===== config.mk =====
export PLATFORM = asap7
export DESIGN_NAME = dmem_loader
export DESIGN_NICKNAME = d
export VERILOG_FILES = /design/src/rtl/dmem_loader_pkg.sv /design/src/rtl/dmem_loader_byte_packer.sv /design/src/rtl/dmem_loader.sv
export SDC_FILE = /design/constraint.sdc
export NUM_CORES = 1
export LEC_CHECK = 0
export BUFFER_PORTS_ARGS = -buffer_cell BUFx4_ASAP7_75t_R
export CORE_MARGIN = 2
export CORE_UTILIZATION = 50
export CORNER = TC
export DETAILED_ROUTE_END_ITERATION = 8
export HOLD_SLACK_MARGIN = 8.0
export PLACE_DENSITY = 0.78
export SLEW_MARGIN = 20
export SYNTH_ARGS = -nofsm -noshare
export SYNTH_HDL_FRONTEND = slang
export SYNTH_SLANG_ARGS = --single-unit

===== constraint.sdc =====
# times in ps, capacitances in fF
create_clock -name clk -period 450 [get_ports clk]
set_input_delay 135 -clock clk [delete_from_list [all_inputs] [get_ports clk]]
set_output_delay 135 -clock clk [all_outputs]
set_load 2 [all_outputs]

===== src/rtl/dmem_loader_pkg.sv =====
// Shared types and constants for the data memory loader.
// Checksum support is compiled in with DMEM_LOADER_CHECKSUM_EN.
package dmem_loader_pkg;

   typedef enum logic [1:0] {
      IDLE  = 2'd0,
      LOAD  = 2'd1,
      CHECK = 2'd2,
      FIN   = 2'd3
   } state_e;

   localparam int CSUM_W = 8;

   function automatic int bytes_per_word(input int data_width);
      return (data_width + 7) / 8;
   endfunction

endpackage


===== src/rtl/dmem_loader_byte_packer.sv =====
// Little-endian byte-to-word packer: tracks the byte lane and merges each byte
// into the partial word; word_valid fires on the byte that completes a word.
module byte_packer #(
   parameter int DATA_WIDTH = 20,
   parameter int BPW        = 3
) (
   input  logic                  clk,
   input  logic                  rst,
   input  logic                  clr,
   input  logic                  in_valid,
   input  logic [7:0]            in_data,
   output logic [DATA_WIDTH-1:0] word,
   output logic                  word_valid
);

   localparam int IW = (BPW > 1) ? $clog2(BPW) : 1;
   localparam logic [IW-1:0] LAST = IW'(BPW - 1);

   logic [IW-1:0]         idx;
   logic [DATA_WIDTH-1:0] acc;
   logic [DATA_WIDTH-1:0] merged;

   // The top lane may be narrower than a byte; its excess high bits are dropped.
   for (genvar k = 0; k < BPW; k++) begin : g_lane
      localparam int LO = 8 * k;
      localparam int W  = (DATA_WIDTH - LO < 8) ? DATA_WIDTH - LO : 8;
      assign merged[LO +: W] = (idx == IW'(k)) ? in_data[W-1:0] : acc[LO +: W];
   end

   assign word       = merged;
   assign word_valid = in_valid && (idx == LAST);

   always_ff @(posedge clk or negedge rst) begin
      if (!rst) begin
         idx <= '0;
         acc <= '0;
      end else if (clr) begin
         idx <= '0;
         acc <= '0;
      end else if (in_valid) begin
         if (idx == LAST) begin
            idx <= '0;
            acc <= '0;
         end else begin
            idx <= idx + IW'(1);
            acc <= merged;
         end
      end
   end

endmodule


===== src/rtl/dmem_loader.sv =====
// Streaming data memory loader: packs a byte stream into words and writes them
// from a base address while stalling the core. Optional: DMEM_LOADER_CHECKSUM_EN.
module dmem_loader
   import dmem_loader_pkg::*;
#(
   parameter int DATA_WIDTH    = 20,
   parameter int ADDRESS_WIDTH = 8,
   parameter int MEM_SIZE      = 256
) (
   input  logic                     clk,
   input  logic                     rst,
   input  logic                     start,
   input  logic [ADDRESS_WIDTH-1:0] base_addr,
   input  logic [ADDRESS_WIDTH:0]   word_count,
   input  logic                     s_valid,
   input  logic [7:0]               s_data,
   output logic                     s_ready,
   output logic                     mem_we,
   output logic [ADDRESS_WIDTH-1:0] mem_addr,
   output logic [DATA_WIDTH-1:0]    mem_wdata,
   output logic                     core_hold,
   output logic                     busy,
   output logic                     done,
   output logic                     err
);

   localparam int AW  = ADDRESS_WIDTH;
   localparam int BPW = bytes_per_word(DATA_WIDTH);
   localparam logic [AW:0] ONE = (AW+1)'(1);
   localparam logic [AW:0] CAP = (AW+1)'(MEM_SIZE);

`ifdef DMEM_LOADER_CHECKSUM_EN
   localparam state_e AFTER_LOAD = CHECK;
`else
   localparam state_e AFTER_LOAD = FIN;
`endif

   state_e                state;
   logic [AW-1:0]         base_q;
   logic [AW:0]           cnt_q;
   logic [AW:0]           widx;
   logic                  last_q;
   logic [AW:0]           cnt_cap;
   logic                  take;
   logic                  pk_valid;
   logic                  pk_word_valid;
   logic [DATA_WIDTH-1:0] pk_word;

   assign cnt_cap   = (word_count > CAP) ? CAP : word_count;
   // Once the last word is packed, the write cycle drains before leaving LOAD.
   assign s_ready   = ((state == LOAD) && !last_q) || (state == CHECK);
   assign take      = s_valid && s_ready;
   assign pk_valid  = take && (state == LOAD);
   assign busy      = (state != IDLE);
   assign core_hold = busy;
   assign done      = (state == FIN);

   byte_packer #(.DATA_WIDTH(DATA_WIDTH), .BPW(BPW)) u_packer (
      .clk        (clk),
      .rst        (rst),
      .clr        ((state == IDLE) && start),
      .in_valid   (pk_valid),
      .in_data    (s_data),
      .word       (pk_word),
      .word_valid (pk_word_valid)
   );

   always_ff @(posedge clk or negedge rst) begin
      if (!rst) begin
         state     <= IDLE;
         base_q    <= '0;
         cnt_q     <= '0;
         widx      <= '0;
         last_q    <= 1'b0;
         mem_we    <= 1'b0;
         mem_addr  <= '0;
         mem_wdata <= '0;
      end else begin
         mem_we <= pk_word_valid;
         if (pk_word_valid) begin
            mem_addr  <= base_q + widx[AW-1:0];
            mem_wdata <= pk_word;
            widx      <= widx + ONE;
            if (widx + ONE == cnt_q) last_q <= 1'b1;
         end
         case (state)
            IDLE: if (start) begin
               base_q <= base_addr;
               cnt_q  <= cnt_cap;
               widx   <= '0;
               last_q <= 1'b0;
               state  <= (cnt_cap == '0) ? FIN : LOAD;
            end
            LOAD: if (last_q) begin
               last_q <= 1'b0;
               state  <= AFTER_LOAD;
            end
            CHECK: if (take) state <= FIN;
            FIN:     state <= IDLE;
            default: state <= IDLE;
         endcase
      end
   end

`ifdef DMEM_LOADER_CHECKSUM_EN
   logic [CSUM_W-1:0] csum;
   logic              err_q;

   always_ff @(posedge clk or negedge rst) begin
      if (!rst) begin
         csum  <= '0;
         err_q <= 1'b0;
      end else if ((state == IDLE) && start) begin
         csum  <= '0;
         err_q <= 1'b0;
      end else if (pk_valid) begin
         csum <= csum + s_data;
      end else if ((state == CHECK) && take) begin
         err_q <= (s_data != csum);
      end
   end

   assign err = err_q;
`else
   assign err = 1'b0;
`endif

endmodule


# Yosys cells after proc, flatten, opt, wreduce, memory -nomap -nowiden

Cells that the tools add are included.
Widths: inputs -> output; s select.

$lt $le $gt $ge: 1
Multiplexer cells: 23
Equality and inequality tests: 9
Reductions and logical operators: 14
Add/subtract/negate cells: 3

Operator list:

| kind                | number |
|---|---|
| $mux 20             | 3 |
| $mux 9              | 4 |
| $mux 8              | 2 |
| $mux 2              | 7 |
| $add 9x1->9 const B | 1 |
| $eq 9x9->1          | 1 |
| $gt 9x9->1 const B  | 1 |
| $logic_not 9->1     | 1 |
| $add 8x8->8         | 1 |
| $pmux 2 s4          | 1 |
| $eq 2x2->1 const B  | 3 |
| $ne 2x2->1 const B  | 3 |
| $logic_and 1x1->1   | 5 |
| $eq 2x1->1 const B  | 2 |
| $logic_not 2->1     | 2 |
| $mux 1              | 4 |
| $mux 4              | 1 |
| $reduce_bool 2->1   | 2 |
| $reduce_and 3->1    | 1 |
| $add 2x1->2 const B | 1 |
| $pmux 1 s2          | 1 |
| $reduce_and 2->1    | 1 |
| $logic_not 1->1     | 1 |
| $logic_or 1x1->1    | 1 |

Word-level logic and storage cells: 60
Output and inout bits: 34
Bits in registers: 80
Input port bits: 29

# Longest topological paths before layout

Gate-level depths: netlist of the first run.

Depth in word-level cells: 9
Depth in mapped cells: 12
Depth with buffers taken out: 11

# By module

Synthesis of the first run repeated with hierarchy kept, for this count alone.

Cells, all modules: 480
Area, all modules: 66.470 sq um

Modules (own cells, without submodules):

| module      | area an instance (sq um) | cells an instance | seq. area each (sq um) | instances |
|---|---|---|---|---|
| dmem_loader | 44.994                   | 318               | 21.987                 | 1 |
| byte_packer | 21.476                   | 162               | 8.340                  | 1 |

# Worst setup path before layout of the first run

No wires, ideal clock.

Kind: flip-flop to flip-flop
From: reg widx[0]
To: reg mem_addr[6]
Data required time: 431.2 ps
Path slack: 65.6 ps
Arrival time: 365.6 ps
Stages on the path, launching flop included: 13
Buffers on the path: 1
Setup time: 18.8 ps
Clock period less this slack: 384.4 ps
Cells stage by stage: DFFASRHQNx1 BUFx2 NOR2x1 FAx1 INVx1 FAx1 INVx1 FAx1 MAJx2 MAJx2 XNOR2x2 NAND2x1 OA21x2

Longest elaborated chain between the ends: 1

RTL lines:

| what                     | RTL line          | source |
|---|---|---|
| start: declaration       | dmem_loader.sv:41 | `logic [AW:0] widx;` |
| start signal: assignment | dmem_loader.sv:83 | `widx <= widx + ONE;` |
| $add 8x8->8              | dmem_loader.sv:81 | `mem_addr <= base_q + widx[AW-1:0];` |
| end signal: assignment   | dmem_loader.sv:81 |  |
| end: declaration         | dmem_loader.sv:19 | `output logic [ADDRESS_WIDTH-1:0] mem_addr,` |

Every way passes these cells.
A chain may end at the register's enable or synchronous reset.

# Final worst setup path of the first run

From: reg state[0]
To: out s_ready

Longest elaborated chain between the ends: 3
Elaborated cells between the ends (all ways): 4
Classes of those cells: eq/ne: 2; reduce/logical: 2

RTL lines:

| what                     | RTL line          | source |
|---|---|---|
| start: declaration       | dmem_loader.sv:38 | `state_e state;` |
| start signal: assignment | dmem_loader.sv:92 | `state <= (cnt_cap == '0) ? FIN : LOAD;` |
| $eq 2x1->1               | dmem_loader.sv:51 | `assign s_ready = ((state == LOAD) && !last_q) \|\| (state == CHECK);` |
| $logic_and 1x1->1        | dmem_loader.sv:51 |  |
| $logic_or 1x1->1 (*)     | dmem_loader.sv:51 |  |
| end: declaration         | dmem_loader.sv:17 | `output logic s_ready,` |

Every way passes the cells marked *; elsewhere a longest branch is shown, timed or not.

==> results.ini, run 1 <==
[run_status]
status=finished, final reports clean

[critical_path]
worst-setup-path-type=reg2out
critical_path_required_ps=315
setup.worst_path.end_class=output pin
reg2reg_depth=11
arrival_ps=262
startpoint_type=flop
path_max_fanout=6

[placed_design]
port_buffers=61
place_ws_ps=58.56
detailed_place_hpwl_um=752.9
routabilityCongestion=0.5772

[timing]
fmax_mhz=2519
setup_slack_ps=53.03
rsz0062_at_grt=no
finalClockSkew_ps=6.490
fin_setup_tns_ps=0
final-hold-violation-count=0
slew-limit-headroom_pct=39.43
finalMaxSlewViolations=0
tightest_slew_ps=193.8
period_needed_ps=397.0
setup_violations=0
min_period_over_period_pct=88.22

[cts]
htree_num_levels=3
cts_resized=0
insertion_delay_ps=66
cts_buffers=9
clk_pin_slew_ps=39
cts.sink_count=76
cts-hold-fix-buffers=0
root_buffer=BUFx2
cts_tree=built
cts.path.max_buffers=2
cts_setup_buffers=0

[finish]
nets=541
n_antenna_cell=0
multi_input_area_um2=22.03
final_util_pct=63.05
seq_area_um2=28.81
num-fill-cells=572
drive_above_1_share_pct=31.32
area_growth_pct=21.63

[power_and_ir_drop]
p_total_uw=882.3
power_leakage_nw=46.81
power_density_mw_per_mm2=12950
clockPowerShare_pct=13.8
internal_power_uw=571.7
p_seq_share_pct=40.4
ir_worst_vdd_mv=4.837
swShare_pct=35.20
p_switching_uw=310.6
p_comb_share_pct=45.9

[logic_synthesis]
syn_area_per_cell_um2=0.1485
synth.distinct_cells=35
synth_fa_ha_area_share_pct=2.499
synth_seq_cells=76
yosys.area_share.xor_xnor_pct=6.040
synth_comb_area_leader=compound AO/OA/AOI/OAI gates
ys_warn_count=1
syn_inst=377
yosysSeqAreaShare_pct=51.44
syn_area_um2=56.00
yosys.area_share.simple_pct=14.61
synth_compound_area_share_pct=16.19

[routing]
drt_iter0_markers=68
remaining_drc_errors=0
ant_nets=0
dr.pass1.iters=3
wl_um=973
avgRoutedWirePerCell_um=1.649
vias_per_cell=6.137
vias=3621

[global_routing]
grt_max_degree=77
grt_pass1_vias=3313
grt_pass1_wl_um=1585
grtUsageTotal_pct=5.706
overflow=0

[floorplanning]
num_io_pins=63
dieWidth_um=14.58
start_util_pct=51.84
core_area_um2=108.0
fp-row-count=38
fp.dieH_um=14.58
fp.dieArea_um2=212.7

[min_path]
holdPathStages=2
hold_class=reg2reg

[flow_run]
drv_cap=0

cell type report:
type / count / area share [%]
flip-flops and latches: 76 / 42.29
multi-input cells: 205 / 32.34
repair buffers: 69 / 10.25
tie cells: 77 / 4.944
inverters: 71 / 4.580
well taps: 76 / 3.253
clock buffers: 12 / 1.819
clock inverters: 4 / 0.5137
worst max-delay path, stage by stage, from the launching register on:
cell         delay, ps
DFFASRHQNx1         88
INVx1               34
AND3x1              31
AO21x1              17
BUFx4               25
sequential cells by signal, summed over array words and instances, names as in the netlist:
signal        flops
mem_wdata        20
mem_we            1
cnt_q             9
widx              9
u_packer.acc     16
base_q            8
state             2
u_packer.idx      2
mem_addr          8
last_q            1
Yosys cell counts, drive strengths merged:
library cell  count  area share (%)
NOR2              9             1.4
OAI21             8             1.7
OR3               7             1.1
OR5               2            0.42
MAJ               6             1.4
TIEHI             1           0.078
OAI22             1            0.26
DFFASRHQN        76              51
AND2             12             2.0
AO32              8             1.7
OR4               5            0.94
BUF              23             3.5
AO21             27             4.2
NAND3             2            0.57
FA                3             1.1
AND4              3            0.55
XOR2              6             1.7
OA211             1            0.21
OR2               4            0.78
TIELO             1           0.078
AND3             17             2.7
INV              71             5.6
AO22              9             2.1
AOI21             2            0.42
XNOR2            15             4.3
OA21             31             5.6
NAND2            27             4.2
routing by layer:
layer / routed length, um / vias to the layer above / global-route usage (%)
M5: 51 / 0 / 2.518
M6: 0 / 0 / 0
M3: 467 / 180 / 10.97
M2: 363 / 2015 / 12.50
M1: - / 1386 / -
M7: 0 / - / 0
M4: 91 / 40 / 2.110
path summary, 6_finish.rpt:
check                                  from       endpoint  slack (ps)
max reg2reg                       base_q[0]    mem_addr[6]          75
max                                state[0]        s_ready          53
max in group asynchronous               rst       cnt_q[3]         303
min                        u_packer.acc[10]  mem_wdata[10]          65
min in group asynchronous               rst      base_q[1]          89
min reg2reg                u_packer.acc[10]  mem_wdata[10]          65
power by group through the flow:
stage                     registers [mW]  clock network [mW]  logic (mW)
final                              0.356               0.121       0.405
after global routing               0.361               0.128       0.428
after CTS                          0.357               0.123       0.409
after detailed placement           0.364                   0       0.408
after global placement             0.362                   0       0.403
after floorplan                    0.351                   0       0.311
layout by cell type, fill, tap and decap left out, types with 2 or more instances in the layout:
cell type    instances
AND4x1               3
AOI21x1              2
NAND3x1              2
INVx1               70
OAI21x1              8
NAND2x1             27
DFFASRHQNx1         76
XNOR2x2             14
XOR2x2               6
AND2x2              11
AND3x1              17
OR5x1                2
NOR2x1               9
FAx1                 3
BUFx3                7
AO21x1              27
AO32x1               8
MAJx2                6
BUFx2                9
OR3x1                7
AO22x1               9
BUFx4               61
OR2x2                3
OR4x1                4
INVx4                4
TIEHIx1             76
BUFx10               2
OA21x2              31
logic make-up after synthesis:
family / Yosys count
buf+inv: 94
other cells: 2
compound gates: 87
fa+ha+maj: 9
xor+xnor: 21
flops: 76
simple gates: 88
stage by stage:
| step | area [um^2] | std cells | hold slack [ps] |
|---|---|---|---|
| 2_1_floorplan | 59.28 | 452 | 64.42 |
| 3_3_place_gp | 66.53 | 574 | 68.26 |
| 3_5_place_dp | 66.53 | 574 | 68.75 |
| 4_1_cts | 68.12 | 590 | 65.43 |
| 5_1_grt | 68.12 | 590 | 68.03 |
| 6_report | 68.12 | 590 | 65.03 |
No activity file was read; power rests on OpenSTA's default activity.
==> inputs of run 2 (changes only) <==
--- a/config.mk
+++ b/config.mk
@@ -6,12 +6,11 @@
 export NUM_CORES = 1
 export LEC_CHECK = 0
 export BUFFER_PORTS_ARGS = -buffer_cell BUFx4_ASAP7_75t_R
-export CORE_MARGIN = 2
 export CORE_UTILIZATION = 50
 export CORNER = TC
 export DETAILED_ROUTE_END_ITERATION = 8
 export HOLD_SLACK_MARGIN = 8.0
-export PLACE_DENSITY = 0.78
+export PLACE_DENSITY_LB_ADDON = 0.12
 export SLEW_MARGIN = 20
 export SYNTH_ARGS = -nofsm -noshare
 export SYNTH_HDL_FRONTEND = slang
==> results.ini, run 2 (same netlist as run 1, synthesis figures left out) <==
[run_status]
status=finished, final reports clean

[floorplanning]
fp.dieArea_um2=158.3  ; -26%
num_io_pins=63  ; unchanged
start_util_pct=51.84  ; unchanged
dieWidth_um=12.58  ; -14%
fp-row-count=38  ; unchanged
fp.dieH_um=12.58  ; -14%
core_area_um2=108.0  ; unchanged

[critical_path]
r2r_slack_ps=78  ; +3 ps
crit_chain=INVx1 -> AND3x1 -> AO21x1 -> BUFx4
startpoint_type=flop
critical_path_required_ps=315  ; about the same
arrival_ps=257  ; -5 ps
rr_endpoint=mem_addr[6]
reg2reg_from=base_q[0]
setup.worst_path.end_class=output pin
critical_path.slowest_cell=DFFASRHQNx1
worst-setup-path-type=reg2out
cpPeakStageDelay_ps=86  ; about the same
path_max_fanout=6  ; unchanged
reg2reg_depth=11  ; unchanged

[cts]
cts-hold-fix-buffers=0  ; unchanged
cts_buffers=9  ; unchanged
cts.path.max_buffers=2  ; unchanged
cts_tree=built
cts.sink_count=76  ; unchanged
insertion_delay_ps=66  ; about the same
htree_num_levels=3  ; unchanged
root_buffer=BUFx2
cts_resized=0  ; unchanged
cts_setup_buffers=0  ; unchanged
clk_pin_slew_ps=39  ; about the same

[power_and_ir_drop]
power_leakage_nw=46.75  ; -0.13%
power_density_mw_per_mm2=13110  ; +1.2%
ir_worst_vdd_mv=4.696  ; -2.9%

[finish]
largest_reg_flops=20  ; unchanged
area_growth_pct=21.69  ; about the same
final_cell_mix=76 x DFFASRHQNx1, 76 x TIEHIx1, 70 x INVx1, 61 x BUFx4, 31 x OA21x2
nets=539  ; -0.37%
largest_registers=mem_wdata x20, u_packer.acc x16
n_antenna_cell=0  ; unchanged
drive_above_1_share_pct=31.05  ; -0.27 points
largest-register=mem_wdata

[global_routing]
grt_pass1_vias=3503  ; +5.7%
grt_pass1_wl_um=1548  ; -2.3%
overflow=0  ; unchanged
grtUsageTotal_pct=7.370  ; +1.7 points
grt_max_degree=77  ; unchanged

[min_path]
holdPathStages=2  ; unchanged
hold_path.startpoint=u_packer.acc[13]
hold_class=reg2reg
hold_end=mem_wdata[13]

[routing]
vias=3588  ; -0.91%
remaining_drc_errors=0  ; unchanged
ant_nets=0  ; unchanged
drt_iter0_markers=109  ; +60%
avgRoutedWirePerCell_um=1.563  ; -5.2%
vias_per_cell=6.102  ; -0.57%
wl_um=919  ; -5.5%
dr.pass1.iters=3  ; unchanged

[timing]
period_needed_ps=391.6  ; -5.339 ps
slew-limit-headroom_pct=34.89  ; -4.5 points
setup_violations=0  ; unchanged
final-hold-violation-count=0  ; unchanged
rsz0062_at_grt=no
tightest_slew_ps=208.3  ; +14.52 ps
min_period_over_period_pct=87.03  ; -1.2 points
fmax_mhz=2553  ; +1.4%
whs_ps=61.66  ; -3.372 ps
finalClockSkew_ps=6.291  ; -0.1997 ps
finalMaxSlewViolations=0  ; unchanged
fin_setup_tns_ps=0  ; unchanged

[flow_run]
drv_cap=0  ; unchanged

[placed_design]
port_buffers=61  ; unchanged
detailed_place_hpwl_um=674  ; -10%
routabilityCongestion=0.5247  ; -9.1%

[run 2: worst max path at each step]
stage / from / end / depth (start not counted)
final: state[0] / s_ready / 4
after global routing: state[0] / s_ready / 4
after CTS: state[0] / s_ready / 4
after detailed placement: s_valid / widx[0] / 7
after global placement: s_valid / widx[0] / 7
after floorplan: widx[0] / mem_addr[6] / 12
[run 2: cell type report]
| class | instances | area (um^2) |
|---|---|---|
| Clock buffer | 15 | 1.691 |
| Timing Repair Buffer | 67 | 6.809 |
| Multi-Input combinational cell | 205 | 22.03 |
| Tie cell | 77 | 3.368 |
| Sequential cell | 76 | 28.81 |
| Fill cell | 603 | 39.89 |
| Inverter | 71 | 3.120 |
| Tap cell | 76 | 2.216 |
| Clock inverter | 1 | 0.1021 |
[run 2: worst max-delay path: cells and delay by family, from the launching register on]
kind	cells	cell delay, ps
AO/OA/AOI/OAI	1	17
buffers and inverters	2	59
flip-flops	1	86
AND/OR/NAND/NOR	1	30
[run 2: stage by stage]
stage | util, % | area [um^2] | total power, mW | setup slack, ps | std cells
after CTS | 63.08 | 68.15 | 0.8991 | 55.80 | 588
after global placement | 61.42 | 66.35 | 0.7619 | 66.45 | 572
final | 63.08 | 68.15 | 0.8934 | 58.37 | 588
after floorplan | - | 59.28 | 0.6617 | 65.62 | 452
after detailed placement | 61.42 | 66.35 | 0.7686 | 61.27 | 572
after global routing | 63.08 | 68.15 | 0.9285 | 47.41 | 588
[run 2: routing by layer]
| metal | track usage (%) | vias up | wire length (um) |
|---|---|---|---|
| M1 | - | 1382 | - |
| M2 | 16.38 | 1997 | 369 |
| M3 | 14.45 | 166 | 438 |
| M4 | 1.923 | 43 | 65 |
| M5 | 3.664 | 0 | 46 |
| M6 | 0 | 0 | 0 |
| M7 | 0 | - | 0 |
[run 2: power by group]
part | internal (mW) | switching, mW
logic | 0.221 | 0.182
clock network | 0.0661 | 0.0683
registers | 0.300 | 0.0557
total | 0.587 | 0.306
